[config.mk]
export PLATFORM = asap7
export DESIGN_NAME = fifo_rd_packer
export DESIGN_NICKNAME = d
export VERILOG_FILES = /design/src/rtl/fifo_pkg.sv /design/src/rtl/fifo_rd_packer_timer.sv /design/src/rtl/fifo_rd_packer.sv
export SDC_FILE = /design/constraint.sdc
export NUM_CORES = 1
export LEC_CHECK = 0
export BUFFER_PORTS_ARGS = -buffer_cell BUFx4_ASAP7_75t_R
export CAP_MARGIN = 20
export CORE_UTILIZATION = 58
export CORNER = TC
export CTS_CLUSTER_DIAMETER = 25
export DETAILED_ROUTE_END_ITERATION = 16
export GPL_TIMING_DRIVEN = 0
export HOLD_SLACK_MARGIN = 6.0
export PLACE_DENSITY_LB_ADDON = 0.2
export SLEW_MARGIN = 5
export SYNTH_ARGS = -nofsm -noshare
export SYNTH_HDL_FRONTEND = slang
export SYNTH_SLANG_ARGS = --single-unit
export TNS_END_PERCENT = 1
[constraint.sdc]
# times in ps, capacitances in fF
create_clock -name rd_clk -period 340 [get_ports rd_clk]
set_input_delay 68 -clock rd_clk [delete_from_list [all_inputs] [get_ports rd_clk]]
set_output_delay 68 -clock rd_clk [all_outputs]
set_load 2 [all_outputs]
[src/rtl/fifo_pkg.sv]
// fifo_pkg: shared packer state encoding and keep-mask helper
package fifo_pkg;
  typedef enum logic {FILL, FLUSH} packer_state_e;
  function automatic logic [31:0] keep_mask(input logic [31:0] cnt, input int unsigned ratio);
    logic [31:0] n;
    n = (cnt >= ratio) ? ratio : cnt;
    return (n >= 32) ? 32'hFFFF_FFFF : (32'd1 << n) - 32'd1;
  endfunction
endpackage

[src/rtl/fifo_rd_packer_timer.sv]
// fifo_rd_packer_timer: idle counter that flags expiry after TIMEOUT-1 counted cycles
module fifo_rd_packer_timer #(
  parameter int TIMEOUT = 16
) (
  input  logic clk,
  input  logic rst_n,
  input  logic clear,
  input  logic count_en,
  output logic expired
);
  localparam int TW = $clog2(TIMEOUT + 1);
  logic [TW-1:0] count_q, count_d;
  assign expired = count_q == TW'(TIMEOUT - 1);
  // count idle cycles, holding at the expiry value until cleared
  always_comb count_d = clear ? '0 : (count_en && !expired) ? count_q + 1'b1 : count_q;
  // idle counter register
  always_ff @(posedge clk or negedge rst_n)
    if (!rst_n) count_q <= '0;
    else count_q <= count_d;
endmodule

[src/rtl/fifo_rd_packer.sv]
// fifo_rd_packer: packs RATIO FIFO words into keep-masked beats; FIFO_RD_PACKER_TIMEOUT_EN adds idle auto-flush
module fifo_rd_packer
  import fifo_pkg::*;
#(
  parameter int WIDTH   = 8,
  parameter int RATIO   = 4,
  parameter int TIMEOUT = 16
) (
  input  logic                   rd_clk,
  input  logic                   rd_rst_n,
  input  logic                   fifo_empty,
  input  logic [WIDTH-1:0]       fifo_rd_data,
  output logic                   fifo_rd,
  input  logic                   flush,
  output logic                   m_valid,
  input  logic                   m_ready,
  output logic [WIDTH*RATIO-1:0] m_data,
  output logic [RATIO-1:0]       m_keep,
  output logic                   busy
);
  localparam int CW = $clog2(RATIO + 1);
  localparam int IW = $clog2(RATIO);
  localparam logic [CW-1:0] LAST = CW'(RATIO - 1);
  packer_state_e state_q, state_d;
  logic [CW-1:0] cnt_q, cnt_d;
  logic [RATIO-1:0][WIDTH-1:0] acc_q, acc_d, m_data_q, m_data_d;
  logic [RATIO-1:0] m_keep_q, m_keep_d;
  logic m_valid_q, m_valid_d, flush_q, out_free, pop, auto_flush;
  assign out_free = !m_valid_q || m_ready;
  assign pop = rd_rst_n && state_q == FILL && !fifo_empty && (cnt_q < LAST || out_free);
  assign fifo_rd = pop;
  assign m_valid = m_valid_q;
  assign m_data = m_data_q;
  assign m_keep = m_keep_q;
  assign busy = cnt_q != '0 || m_valid_q || flush_q || state_q == FLUSH;
`ifdef FIFO_RD_PACKER_TIMEOUT_EN
  logic idle, expired;
  assign idle = state_q == FILL && cnt_q != '0 && fifo_empty;
  fifo_rd_packer_timer #(.TIMEOUT(TIMEOUT)) u_timer (
    .clk      (rd_clk),
    .rst_n    (rd_rst_n),
    .clear    (pop || state_q == FLUSH),
    .count_en (idle),
    .expired  (expired)
  );
  assign auto_flush = expired && idle;
`else
  assign auto_flush = TIMEOUT < 0;
`endif
  // accumulate pops, hand full or flushed beats to the output register, sequence FILL/FLUSH
  always_comb begin
    state_d = state_q;
    cnt_d = cnt_q;
    acc_d = acc_q;
    m_data_d = m_data_q;
    m_keep_d = m_keep_q;
    m_valid_d = m_valid_q && !m_ready;
    if (state_q == FILL) begin
      if (pop && cnt_q == LAST) begin
        m_data_d = acc_q;
        m_data_d[RATIO-1] = fifo_rd_data;
        m_keep_d = '1;
        m_valid_d = 1'b1;
        acc_d = '0;
        cnt_d = '0;
      end else if (pop) begin
        acc_d[cnt_q[IW-1:0]] = fifo_rd_data;
        cnt_d = cnt_q + 1'b1;
      end
      if (flush_q || auto_flush) state_d = FLUSH;
    end else if (cnt_q == '0) begin
      state_d = FILL;
    end else if (out_free) begin
      m_data_d = acc_q;
      m_keep_d = RATIO'(keep_mask(32'(cnt_q), RATIO));
      m_valid_d = 1'b1;
      acc_d = '0;
      cnt_d = '0;
      state_d = FILL;
    end
  end
  // state, accumulator and output registers; flush is registered and ignored while flushing
  always_ff @(posedge rd_clk or negedge rd_rst_n)
    if (!rd_rst_n) begin
      state_q <= FILL;
      cnt_q <= '0;
      acc_q <= '0;
      m_data_q <= '0;
      m_keep_q <= '0;
      m_valid_q <= 1'b0;
      flush_q <= 1'b0;
    end else begin
      state_q <= state_d;
      cnt_q <= cnt_d;
      acc_q <= acc_d;
      m_data_q <= m_data_d;
      m_keep_q <= m_keep_d;
      m_valid_q <= m_valid_d;
      flush_q <= flush && state_q == FILL;
    end
endmodule

[asap7_excerpts/config.mk]
# From asap7/config.mk (excerpt)
# A value set with ?= is a default, which the design's own settings replace.
export DONT_USE_CELLS          = *x1p*_ASAP7* *xp*_ASAP7*
export DONT_USE_CELLS          += SDF* ICG*
export IO_PLACER_H             ?= M4
export IO_PLACER_V             ?= M5
export PLACE_DENSITY ?= 0.60
export MIN_ROUTING_LAYER       ?= M2
export MIN_CLK_ROUTING_LAYER   ?= M4
export MAX_ROUTING_LAYER       ?= M7
[asap7_excerpts/tech.lef]
# From asap7/lef/asap7_tech_1x_201209.lef (excerpt)
LAYER M1
  TYPE ROUTING ;
  DIRECTION VERTICAL ;
  PITCH 0.036 ;
  WIDTH 0.018 ;
END M1
LAYER M2
  TYPE ROUTING ;
  DIRECTION HORIZONTAL ;
  WIDTH 0.018 ;
  PITCH 0.045 0.036 ;
END M2
LAYER M3
  TYPE ROUTING ;
  DIRECTION VERTICAL ;
  PITCH 0.036 ;
  WIDTH 0.018 ;
END M3
LAYER M4
  TYPE ROUTING ;
  DIRECTION HORIZONTAL ;
  PITCH 0.048 ;
  WIDTH 0.024 ;
END M4
LAYER M5
  TYPE ROUTING ;
  DIRECTION VERTICAL ;
  PITCH 0.048 ;
  WIDTH 0.024 ;
END M5
LAYER M6
  TYPE ROUTING ;
  DIRECTION HORIZONTAL ;
  PITCH 0.064 ;
  WIDTH 0.032 ;
END M6
LAYER M7
  TYPE ROUTING ;
  DIRECTION VERTICAL ;
  PITCH 0.064 ;
  WIDTH 0.032 ;
  TYPE ROUTING ;
  DIRECTION VERTICAL ;
END M7
# From asap7/lef/asap7sc7p5t_28_R_1x_220121a.lef (excerpt)
SITE asap7sc7p5t
  CLASS CORE ;
  SIZE 0.054 BY 0.270 ;
END asap7sc7p5t
[asap7_excerpts/setRC.tcl]
# From asap7/setRC.tcl (excerpt)
# Resistance in kohm and capacitance in fF, per um of wire. Final timing uses extracted values instead.
set_layer_rc -layer M2 -resistance 4.62311E-02 -capacitance 1.84542E-01
set_layer_rc -layer M3 -resistance 3.63251E-02 -capacitance 1.53955E-01
set_layer_rc -layer M4 -resistance 2.03083E-02 -capacitance 1.89434E-01
set_layer_rc -layer M5 -resistance 1.93005E-02 -capacitance 1.71593E-01
set_layer_rc -layer M6 -resistance 1.18619E-02 -capacitance 1.76146E-01
set_layer_rc -layer M7 -resistance 1.25311E-02 -capacitance 1.47030E-01
set_wire_rc -signal -resistance 3.23151E-02 -capacitance 1.73323E-01
set_wire_rc -clock -resistance 5.13971E-02 -capacitance 1.44549E-01
[asap7_excerpts/cells.lib]
/* Parts of the Liberty data used for synthesis and timing (excerpt, values as in the source). It
   holds, for a selection of cell families, the type with the most instances after synthesis of run
   1. It also covers part of the worst setup path after layout of run 1. Some of that path's arcs
   have their delay table, in full. All files have the units and conditions of the first. Everything
   else is left out. */
/* asap7/lib/NLDM/asap7sc7p5t_AO_RVT_TT_nldm_211120.lib.gz */
library (asap7sc7p5t_AO_RVT_TT_nldm_211120) {
  delay_model : table_lookup;
  capacitive_load_unit (1,ff);
  leakage_power_unit : "1pW";
  time_unit : "1ps";
  voltage_unit : "1V";
  nom_temperature : 25;
  nom_voltage : 0.7;
  operating_conditions (PVT_0P7V_25C) {
    process : 1;
    temperature : 25;
    voltage : 0.7;
  }
  cell (AOI22x1_ASAP7_75t_R) {
    area : 0.1458;
    leakage_power () {
      value : 176.342;
    }
    pin (Y) {
      direction : output;
      function : "(!A1 * !B1) + (!A1 * !B2) + (!A2 * !B1) + (!A2 * !B2)";
    }
    pin (A1) {
      direction : input;
      capacitance : 1.07125;
      rise_capacitance : 1.07125;
      fall_capacitance : 1.05369;
    }
    pin (A2) {
      direction : input;
      capacitance : 1.20547;
      rise_capacitance : 1.20541;
      fall_capacitance : 1.20547;
    }
    pin (B1) {
      direction : input;
      capacitance : 0.977455;
      rise_capacitance : 0.977455;
      fall_capacitance : 0.976512;
    }
    pin (B2) {
      direction : input;
      capacitance : 1.12135;
      rise_capacitance : 1.10734;
      fall_capacitance : 1.12135;
    }
  }
}
/* asap7/lib/NLDM/asap7sc7p5t_INVBUF_RVT_TT_nldm_220122.lib.gz */
library (asap7sc7p5t_INVBUF_RVT_TT_nldm_211120) {
  lu_table_template (delay_template_7x7_x1) {
    variable_1 : input_net_transition;
    variable_2 : total_output_net_capacitance;
  }
  cell (INVx1_ASAP7_75t_R) {
    area : 0.04374;
    leakage_power () {
      value : 51.1588;
    }
    pin (Y) {
      direction : output;
      function : "!A";
    }
    pin (A) {
      direction : input;
      capacitance : 0.619928;
      rise_capacitance : 0.619928;
      fall_capacitance : 0.619647;
    }
  }
  cell (INVx2_ASAP7_75t_R) {
    area : 0.05832;
    pin (Y) {
      direction : output;
      function : "!A";
      timing () {
        related_pin : "A";
        timing_sense : negative_unate;
        timing_type : combinational;
        cell_fall (delay_template_7x7_x1) {
          index_1 ("5, 10, 20, 40, 80, 160, 320");
          index_2 ("1.44, 2.88, 5.76, 11.52, 23.04, 46.08, 92.16");
          values ( \
            "5.72438, 8.12161, 12.8499, 22.1735, 40.862, 78.2716, 153.012", \
            "7.30973, 9.83937, 14.5092, 23.8839, 42.5137, 79.938, 154.639", \
            "9.59509, 12.9774, 18.1067, 27.4291, 46.1422, 83.5147, 158.124", \
            "12.5998, 17.2747, 24.2315, 34.7631, 53.3924, 90.5851, 165.239", \
            "16.4394, 22.9061, 32.6405, 46.77, 67.9027, 104.956, 179.416", \
            "21.1929, 30.1373, 43.4081, 62.7872, 91.71, 134.283, 208.809", \
            "26.7563, 38.9331, 57.5861, 84.5454, 124.127, 182.486, 267.653" \
          );
        }
      }
    }
    pin (A) {
      direction : input;
      capacitance : 1.19281;
      rise_capacitance : 1.19281;
      fall_capacitance : 1.19161;
    }
  }
}
/* asap7/lib/NLDM/asap7sc7p5t_OA_RVT_TT_nldm_211120.lib.gz */
library (asap7sc7p5t_OA_RVT_TT_nldm_211120) {
  cell (OA21x2_ASAP7_75t_R) {
    area : 0.10206;
    leakage_power () {
      value : 177.822;
    }
    pin (Y) {
      direction : output;
      function : "(A1 * B) + (A2 * B)";
    }
    pin (A1) {
      direction : input;
      capacitance : 0.554684;
      rise_capacitance : 0.547145;
      fall_capacitance : 0.554684;
    }
    pin (A2) {
      direction : input;
      capacitance : 0.584891;
      rise_capacitance : 0.583924;
      fall_capacitance : 0.584891;
    }
    pin (B) {
      direction : input;
      capacitance : 0.572654;
      rise_capacitance : 0.572654;
      fall_capacitance : 0.565111;
    }
  }
}
/* asap7/lib/NLDM/asap7sc7p5t_SEQ_RVT_TT_nldm_220123.lib */
library (asap7sc7p5t_SEQ_RVT_TT_nldm_220123) {
  lu_table_template (delay_template_7x7) {
    variable_1 : input_net_transition;
    variable_2 : total_output_net_capacitance;
  }
  cell (DFFASRHQNx1_ASAP7_75t_R) {
    area : 0.37908;
    leakage_power () {
      value : 288.555;
    }
    pin (QN) {
      direction : output;
      function : "IQN";
      timing () {
        related_pin : "CLK";
        timing_sense : non_unate;
        timing_type : rising_edge;
        cell_rise (delay_template_7x7) {
          index_1 ("5, 10, 20, 40, 80, 160, 320");
          index_2 ("0.72, 1.44, 2.88, 5.76, 11.52, 23.04, 46.08");
          values ( \
            "51.286, 56.4726, 65.0016, 79.1087, 103.387, 149.391, 240.437", \
            "53.0107, 58.1956, 66.7304, 80.8384, 105.117, 151.12, 242.151", \
            "56.3661, 61.5683, 70.0939, 84.197, 108.496, 154.343, 245.679", \
            "61.9452, 67.1315, 75.668, 89.7751, 114.05, 160.054, 251.087", \
            "69.8395, 75.034, 83.5705, 97.6775, 121.97, 167.944, 259.157", \
            "80.5917, 85.7686, 94.3048, 108.414, 132.658, 178.637, 269.669", \
            "94.6007, 99.7828, 108.309, 122.414, 146.703, 192.672, 283.54" \
          );
        }
      }
    }
    pin (CLK) {
      direction : input;
      capacitance : 0.462899;
      rise_capacitance : 0.462899;
      fall_capacitance : 0.461096;
    }
    pin (D) {
      direction : input;
      capacitance : 0.561679;
      rise_capacitance : 0.561679;
      fall_capacitance : 0.558755;
    }
    pin (RESETN) {
      direction : input;
      capacitance : 0.73979;
      rise_capacitance : 0.73979;
      fall_capacitance : 0.737324;
    }
    pin (SETN) {
      direction : input;
      capacitance : 1.07945;
      rise_capacitance : 1.07724;
      fall_capacitance : 1.07945;
    }
    ff (IQN,IQNN) {
      clear : "!SETN";
      clocked_on : "CLK";
      next_state : "!D";
      preset : "!RESETN";
    }
  }
}
/* asap7/lib/NLDM/asap7sc7p5t_SIMPLE_RVT_TT_nldm_211120.lib.gz */
library (asap7sc7p5t_SIMPLE_RVT_TT_nldm_211120) {
  cell (AND2x2_ASAP7_75t_R) {
    area : 0.08748;
    leakage_power () {
      value : 149.786;
    }
    pin (Y) {
      direction : output;
      function : "(A * B)";
    }
    pin (A) {
      direction : input;
      capacitance : 0.483326;
      rise_capacitance : 0.483326;
      fall_capacitance : 0.470103;
    }
    pin (B) {
      direction : input;
      capacitance : 0.526322;
      rise_capacitance : 0.526025;
      fall_capacitance : 0.526322;
    }
  }
}
Word level (Yosys, flattened, before mapping):

Index checks and enable logic that the tools add are counted.

* flip-flop bits (word level): 74
* bits in latches: 0
* RAM bits: 0
* ROM bits: 0
* logic and storage cells: 77
* memories: 0

* $add $sub $neg: 2
* multipliers: 0
* div/mod/pow operators: 0
* $lt $le $gt $ge: 5
* eq/ne operators: 3
* shift-type cells: 1
* multiplexer cells: 31
* bitwise operators: 1
* reductions and logical operators: 21

Operators with widths (count)
* $mux W32: 9
* $bwmux W32: 1
* $mux W4: 5
* $mux W3: 6
* $demux W8 S2: 1
* $mux W1: 8
* $mux W8: 1
* $logic_and A1 B1 Y1: 7
* $ge A3 B6 Y1 const B: 1
* $reduce_and A3 Y1: 2
* $reduce_bool A3 Y1: 2
* $logic_or A1 B1 Y1: 5
* $shl A1 B3 Y4 const A: 1
* $sub A4 B1 Y4 const B: 1
* $add A3 B1 Y3 const B: 1
* $eq A3 B2 Y1 const B: 1
* $ge A3 B3 Y1 const B: 1
* $logic_not A1 Y1: 3
* $logic_not A3 Y1: 1
* $lt A2 B3 Y1 const B: 1
* $lt A3 B2 Y1 const B: 1
* $ge A2 B1 Y1 const B: 1
* $ne A2 B1 Y1 const B: 1
* $ne A2 B2 Y1 const B: 1
* 2 further kinds: 2

Logic depth before layout (Yosys ltp):

Gate-level depths: netlist of run 1.

* word-level depth: 8
* gate-level depth with buffers: 7
* depth with buffers taken out: 4

Worst setup path before layout of run 1:

No wires, ideal clock.

* path kind: reg-to-reg
* start point: reg m_valid_q, in the netlist m_valid
* end point: reg m_data_q, in the netlist m_data[26]
* setup time: 28.6 ps
* arrival: 227.3 ps
* data required time: 311.4 ps
* slack: 84.1 ps
* cell stages (with the launch flop): 7
* path buffers: 2
* period minus slack after synthesis: 255.9 ps
* cell sequence: DFFASRHQNx1 > OR2x2 > AND5x2 > AO21x1 > BUFx6f > BUFx12f > AOI22x1

* cells in the longest elaborated chain, start to end: 7

RTL lines
* start, declared: RTL line fifo_rd_packer.sv:28 `logic m_valid_q, m_valid_d, flush_q, out_free, pop, auto_flush;`
* start signal, assigned: RTL line fifo_rd_packer.sv:98 `m_valid_q <= m_valid_d;`
* $logic_not A1 Y1 *: RTL line fifo_rd_packer.sv:29 `assign out_free = !m_valid_q || m_ready;`
* $logic_or A1 B1 Y1 *: RTL line fifo_rd_packer.sv:29
* $logic_or A1 B1 Y1: RTL line fifo_rd_packer.sv:30 `assign pop = rd_rst_n && state_q == FILL && !fifo_empty && (cnt_q < LAST || out_free);`
* $logic_and A1 B1 Y1: RTL line fifo_rd_packer.sv:30
* $logic_and A1 B1 Y1: RTL line fifo_rd_packer.sv:59 `if (pop && cnt_q == LAST) begin`
* $reduce_bool A2 Y1 (no line)
* $reduce_and A3 Y1 (no line) *
* end signal, assigned: RTL line fifo_rd_packer.sv:96 `m_data_q <= m_data_d;`
* end, declared: RTL line fifo_rd_packer.sv:26 `logic [RATIO-1:0][WIDTH-1:0] acc_q, acc_d, m_data_q, m_data_d;`

Every way passes the cells marked *; elsewhere a longest branch is shown, timed or not.
A chain may end at the register's enable or synchronous reset.

Worst setup path after layout of run 1:

* start point: reg state_q
* end point: out fifo_rd

* cells in the longest elaborated chain, start to end: 4

RTL lines
* start, declared: RTL line fifo_rd_packer.sv:24 `packer_state_e state_q, state_d;`
* start signal, assigned: RTL line fifo_rd_packer.sv:93 `state_q <= state_d;`
* $not A1 Y1: RTL line fifo_rd_packer.sv:30
* $logic_and A1 B1 Y1 (3 in series): RTL line fifo_rd_packer.sv:30
* end, declared: RTL line fifo_rd_packer.sv:13 `output logic fifo_rd,`

No other way between the ends.

The excerpt's cells in the synthesized netlist of run 1:

Cells by type
* INVx1: count 75, total area 3.280 um2
* DFFASRHQNx1: count 74, total area 28.052 um2
* AND2x2: count 38, total area 3.324 um2
* AOI22x1: count 34, total area 4.957 um2
* OA21x2: count 12, total area 1.225 um2
* INVx2: count 1, total area 0.058 um2
* types not in the excerpt (26): count 96, total area 10.570 um2
* all cells: count 330, total area 51.467 um2

Worst setup path after layout of run 1, arc by arc:

With extracted wires. A load is pins plus wire; the timer also models wire resistance, so a delay can differ from the table's value at that load.

* path kind: reg-to-output
* launch clock arrival: 64.8 ps

Arc by arc
* DFFASRHQNx1: arc CLK->QN, edges rise->rise, wire delay to the input 0.0 ps, input slew 36.6 ps, fanout 1, load 0.67 fF, cell delay 60.7 ps
* BUFx3: arc A->Y, edges rise->rise, wire delay to the input 0.0 ps, input slew 18.2 ps, fanout 7, load 6.50 fF, cell delay 27.2 ps
* INVx2: arc A->Y, edges rise->fall, wire delay to the input 0.2 ps, input slew 23.7 ps, fanout 7, load 5.40 fF, cell delay 18.3 ps
* OR3x2: arc B->Y, edges fall->fall, wire delay to the input 0.5 ps, input slew 23.7 ps, fanout 2, load 2.96 fF, cell delay 42.9 ps
* NOR2x2: arc B->Y, edges fall->rise, wire delay to the input 0.3 ps, input slew 20.3 ps, fanout 5, load 3.60 fF, cell delay 17.2 ps
* BUFx4: arc A->Y, edges rise->rise, wire delay to the input 0.9 ps, input slew 22.9 ps, fanout 1, load 2.12 fF, cell delay 28.9 ps

* arrival: 262.2 ps
* data required time: 272.0 ps
* slack: 9.8 ps

==> qor.txt, run 1 <==
Status = completed
Clk slew on worst S/H paths = 37 ps
Synth unique cells = 32
Fillers = 441
CTS max path bufs = 2
Peak supply drop = 0.00529 V
PortBufs = 51
Share of cells above drive strength 1 = 32.0%
Area grow syn2layout = 24.3%
Vias in the first global route = 3278
CP Capture Type = primary output
Num CTS Buffers = 9
Worst path required time = 272 ps
Total power = 1.24 mW
Top cell type by total area after synthesis = DFFASRHQNx1
Final setup vio count = 0
Placed Cells = 522
Largest net degree at the start of global routing = 78
Final wirelength = 981 um
Synthesized instance count = 330
Clock root buffer = BUFx2
FF-to-FF Start = m_valid
Pwr per Cell Area = 19300 mW/mm2
Register area share after synthesis = 54.5%
Starting density of the core = 60.0%
Die W = 11.4 um
Pre-CTS setup slack = -53.7 ps
Crit Path Max Fanout = 7
Max_slew headroom = 45.2%
Vias post-DR = 3531
Iter 0 DRT Violations = 128
Nets@finish = 483
RSZ-0062 raised after global routing = true
Rows = 34
Flops & latches, synth = 74
Final cell count without fillers = 543
Total core area = 85.8 um2
Dpl cell area = 61.8 um2
Max H-tree Level = 3
Aggregate global-route resource usage = 9.53%
Hold Fails Final Rpt = 0
Clock skew = 6.36 ps
Mean Syn Cell Area = 0.156 um2
DRC = 0
Die Footprint = 130 um2
Ports = 52
Critical path startpoint = state_q
CTS tree = done
Routed len/inst = 1.81 um
Drt pass-1 iters = 4
Final Max Slew Viols = 0
Clock Sinks = 74
Worst hold path class = input pin to asynchronous set/reset pin
Leakage = 43.2 nW
Synth top area cells = DFFASRHQNx1 (55%), AOI22x1 (9.6%), AO32x1 (7.3%)
Yosys Warn Count = 1
Fmax = 3030 MHz
Skew-Pair Late Insertion Delay = 65 ps
Total of max-cap violations = 0
RD Place Congestion = 0.529
Final Cycle Share = 97.1%
Arrival time worst endpoint = 262 ps
CP Class = register to primary output
First-pass GRT wire length = 1.62 mm
ANT cells = 0
Post-route cell area = 64.0 um2
Synth top area share = 54.5%
Die H = 11.4 um
Hpwl dp = 689 um
Worst-Margin Slew = 176 ps
Vias/cell = 6.50
Critical Path Start Type = register
Worst setup margin = 9.77 ps
Post-Syn Area = 51.5 um2
Detail Route Antenna Nets = 0
Grt ovf = 0
Min Tclk post-route = 330 ps
[placed cells by master (no fill, tap or decap), types with 5 or more instances in the layout]
cell type / instances
AND2x2: 38
AO32x1: 32
AOI22x1: 34
BUFx2: 19
BUFx3: 7
BUFx4: 50
BUFx6f: 5
DFFASRHQNx1: 74
INVx1: 74
NAND2x1: 10
OA21x2: 12
OR3x1: 5
TIEHIx1: 74
[cell type report]
type	count	area, um2	area share [%]
timing repair buffer	55	5.58	8.73
tie	74	3.24	5.06
clock inverter	3	0.233	0.365
buffer	19	2.30	3.60
multi-input combinational	161	17.9	28.0
tap	68	1.98	3.10
inverter	76	3.35	5.24
clock buffer	13	1.31	2.05
sequential	74	28.1	43.8
[cells by family (layout without fill, tap and decap cells)]
group | count (synthesis) | after routing | share of synthesized area, %
simple gates | 73 | 74 | 13.4
buf+inv | 95 | 166 | 10.9
compound gates | 87 | 87 | 21.1
other cells | 1 | 74 | 0.0850
flops | 74 | 74 | 54.5
[worst max-delay path, cell delays in order, from the launching register on]
cell         delay (ps)
DFFASRHQNx1          61
BUFx3                27
INVx2                18
OR3x2                43
NOR2x2               17
BUFx4                29
[what timing repair did]
item / CTS / global route
setup endpoints to repair: 1 / 2
hold buffers: 0 / 1
hold endpoints to repair: 0 / 3
pin swaps: 2 / 1
cloned: 1 / 0
resized for setup: 7 / 1
setup buffers: 1 / 2
[metal layers]
layer	GRT usage, %	vias up	routed length [um]
M1	-	1319	-
M4	2.34	37	111
M2	22.7	1914	340
M3	18.7	261	494
M6	0	0	0
M5	3.36	0	34
M7	0	-	0
[worst paths after layout]
check	end	slack [ps]	cells past startpoint
worst max-delay path	fifo_rd	10	5
worst min-delay path	m_valid	3	1
worst max register to register	m_data[18]	63	5
worst min register to register	m_data[3]	50	1
max in group asynchronous	m_keep[3]	271	2
min in group rd_clk	flush_q	22	2
[Yosys cell counts, drive strengths merged]
master,number
OA21,12
BUF,19
OR4,2
INV,76
OR5,1
AOI22,34
AND3,5
OR2,2
NAND2,11
OAI21,1
AND5,1
NAND3,1
OA211,1
AO21,4
DFFASRHQN,74
AND2,38
OR3,7
NOR2,3
AO32,32
TIEHI,1
AO221,1
AND4,2
AOI21,2
[stage by stage]
step | TNS (ps) | hold slack, ps | utilization, %
finish | 0 | 2.60 | 74.6
global route | -1.71 | 3.56 | 74.6
CTS | 0 | 9.85 | 74.3
detailed placement | -314 | 56.2 | 72.1
global placement | -233 | 55.7 | 72.1
floorplan | 0 | 46.8 | -
[flip-flops by register name, indices dropped and copies added (netlist names)]
signal,count
m_data,32
m_valid,1
m_keep,4
cnt_q,3
flush_q,1
acc_q,32
state_q,1
[where the power goes]
| group | switching (mW) | internal, mW |
|---|---|---|
| clock | 0.0889 | 0.0674 |
| combinational | 0.298 | 0.333 |
| sequential | 0.0666 | 0.384 |
No activity file was read; power rests on OpenSTA's default activity.
==> run 2, diff against run 1 <==
==> constraint.sdc (replaced) <==
# times in ps, capacitances in fF
create_clock -name rd_clk -period 320 [get_ports rd_clk]
set_input_delay 64 -clock rd_clk [delete_from_list [all_inputs] [get_ports rd_clk]]
set_output_delay 64 -clock rd_clk [all_outputs]
set_load 2 [all_outputs]
==> qor.txt, run 2 (synthesis results as in run 1) <==
Clock root buffer = BUFx2
Reg power frac = 35.7% (-0.7 points)
Total of max-cap violations = 0 (unchanged)
Routed len/inst = 1.81 um (about the same)
Finished Core Util = 76.1% (+1.5 points)
Detail Route Antenna Nets = 0 (unchanged)
Comb pwr share = 51.9% (+0.9 points)
Internal Power = 0.852 mW (+8.7%)
Commonest non-fill, non-tap cells in the layout = INVx1 (74), DFFASRHQNx1 (74), TIEHIx1 (74)
Iter 0 DRT Violations = 116 (-9.4%)
Die Footprint = 130 um2 (unchanged)
RD Place Congestion = 0.529 (unchanged)
Worst-Margin Slew = 131 ps (-44.9 ps)
Hold_ws = 12.4 ps (+9.77 ps)
CTS tree = done
WL M2 = 341 um (+0.29%)
Final wirelength = 1.00 mm (+2.2%)
Clk slew on worst S/H paths = 37 ps (about the same)
Sw frac = 36.5% (-0.19 points)
Storage cell area = 28.1 um2 (unchanged)
Arrival time worst endpoint = 247 ps (-16 ps)
Grt ovf = 0 (unchanged)
Ports = 52 (unchanged)
Die H = 11.4 um (unchanged)
CP delay by family, top = flip-flops
Hold Fails Final Rpt = 0 (unchanged)
Hpwl dp = 689 um (unchanged)
Footprint of the multi-input gates = 18.0 um2 (+0.57%)
Vias in the first global route = 3310 (+0.98%)
CTS max path bufs = 2 (unchanged)
Vias/cell = 6.64 (+2.1%)
Clock skew = 6.94 ps (+0.573 ps)
Max_slew headroom = 59.2% (+14 points)
RSZ-0062 raised after global routing = false
Num CTS Buffers = 9 (unchanged)
ANT cells = 0 (unchanged)
Vias post-DR = 3685 (+4.4%)
Pwr per Cell Area = 20600 mW/mm2 (+6.2%)
DRC = 0 (unchanged)
Clock network power share = 12.4% (-0.2 points)
CP max stage delay = 65 ps (+4 ps)
Worst hold path class = input pin to asynchronous set/reset pin
Peak supply drop = 0.00575 V (+8.7%)
Share of cells above drive strength 1 = 33.7% (+1.7 points)
Die W = 11.4 um (unchanged)
Max H-tree Level = 3 (unchanged)
CP Cell Sequence = BUFx6f > INVx4 > OR3x2 > NOR2x2 > BUFx4f
Fillers = 432 (-2.0%)
Clock Sinks = 74 (unchanged)
Area grow syn2layout = 26.8%
Highest metal used = M5
Total power = 1.34 mW (+8.4%)
Min Tclk post-route = 311 ps
Total core area = 85.8 um2 (unchanged)
CP Capture Type = primary output
Slowest-stage cell, CP = DFFASRHQNx1
Leakage = 44.9 nW (+4.1%)
Crit Path Max Fanout = 7 (unchanged)
Final setup vio count = 0 (unchanged)
M4 wire length = 126 um (+14%)
CP Class = register to primary output
Nets@finish = 495 (+2.5%)
Routed wl M3 = 500 um (+1.2%)
PortBufs = 51 (unchanged)
Crit path buf inv count = 3 (unchanged)
Critical Path Start Type = register
Worst path required time = 256 ps (-16 ps)
Skew-Pair Late Insertion Delay = 65 ps (about the same)
Status = completed
Final Max Slew Viols = 0 (unchanged)
Aggregate global-route resource usage = 9.59% (+0.053 points)
Rows = 34 (unchanged)
Fmax = 3220 MHz
First-pass GRT wire length = 1.63 mm (+0.74%)
Net Sw Power = 0.489 mW (+7.8%)
Starting density of the core = 60.0% (unchanged)
Final Cycle Share = 97.1%
Drt pass-1 iters = 4 (unchanged)
Largest net degree at the start of global routing = 78 (unchanged)
[run 2: repair_timing]
| action | CTS | global route |
|---|---|---|
| setup buffers | 4 | 8 |
| setup endpoints to repair | 2 | 2 |
| endpoints found under the hold margin | 1 | 25 |
| gates resized for setup | 12 | 4 |
| pin swaps | 3 | 2 |
| hold buffers | 2 | 2 |
| cloned | 1 | 0 |
[run 2: worst register-to-register path: stages (launching register included)]
cell and delay, ps:
DFFASRHQNx1 79, OR2x2 36, AND5x2 57, NAND2x2 23, BUFx3 37, AOI22x1 25
[run 2: power groups by stage]
stage	Clock, mW	Sequential, mW	Combinational (mW)
after global routing	0.175	0.487	0.731
after global placement	0	0.485	0.658
after floorplan	0	0.477	0.493
after detailed placement	0	0.489	0.664
after CTS	0.167	0.479	0.677
final	0.166	0.479	0.696
[run 2: layout make-up]
cell class / count / share of cell area [%]
plain buffers: 19 / 3.69
clock inverters: 3 / 0.357
flip-flops and latches: 74 / 43.0
clock buffers: 13 / 2.01
well taps: 68 / 3.04
multi-input cells: 161 / 27.6
tie cells: 74 / 4.96
inverters: 76 / 5.18
repair buffers: 67 / 10.1
[run 2: worst paths after layout]
kind	endpoint	slack, ps	startpoint	cells after the start
worst max-delay path	fifo_rd	9	state_q	5
worst min-delay path	acc_q[30]	12	rd_rst_n	2
worst max register to register	m_data[19]	42	m_valid	5
worst min register to register	m_data[3]	50	acc_q[3]	1
max in group asynchronous	acc_q[20]	212	rd_rst_n	3
min in group rd_clk	flush_q	18	flush	2
[run 2: per-stage QoR]
step	instance area, um2	TNS, ps	setup WS (ps)	cells
floorplan	54.7	0	64.1	403
global placement	61.8	-1210	-62.1	522
detailed placement	61.8	-1346	-65.7	522
CTS	64.3	0	0.233	545
global route	65.3	0	0.240	555
finish	65.3	0	9.35	555
[run 2: metal layers]
| layer | up-vias | global-route usage, % |
|---|---|---|
| M7 | - | 0 |
| M3 | 311 | 18.8 |
| M1 | 1343 | - |
| M2 | 1990 | 23.0 |
| M4 | 41 | 2.16 |
| M5 | 0 | 3.36 |
| M6 | 0 | 0 |
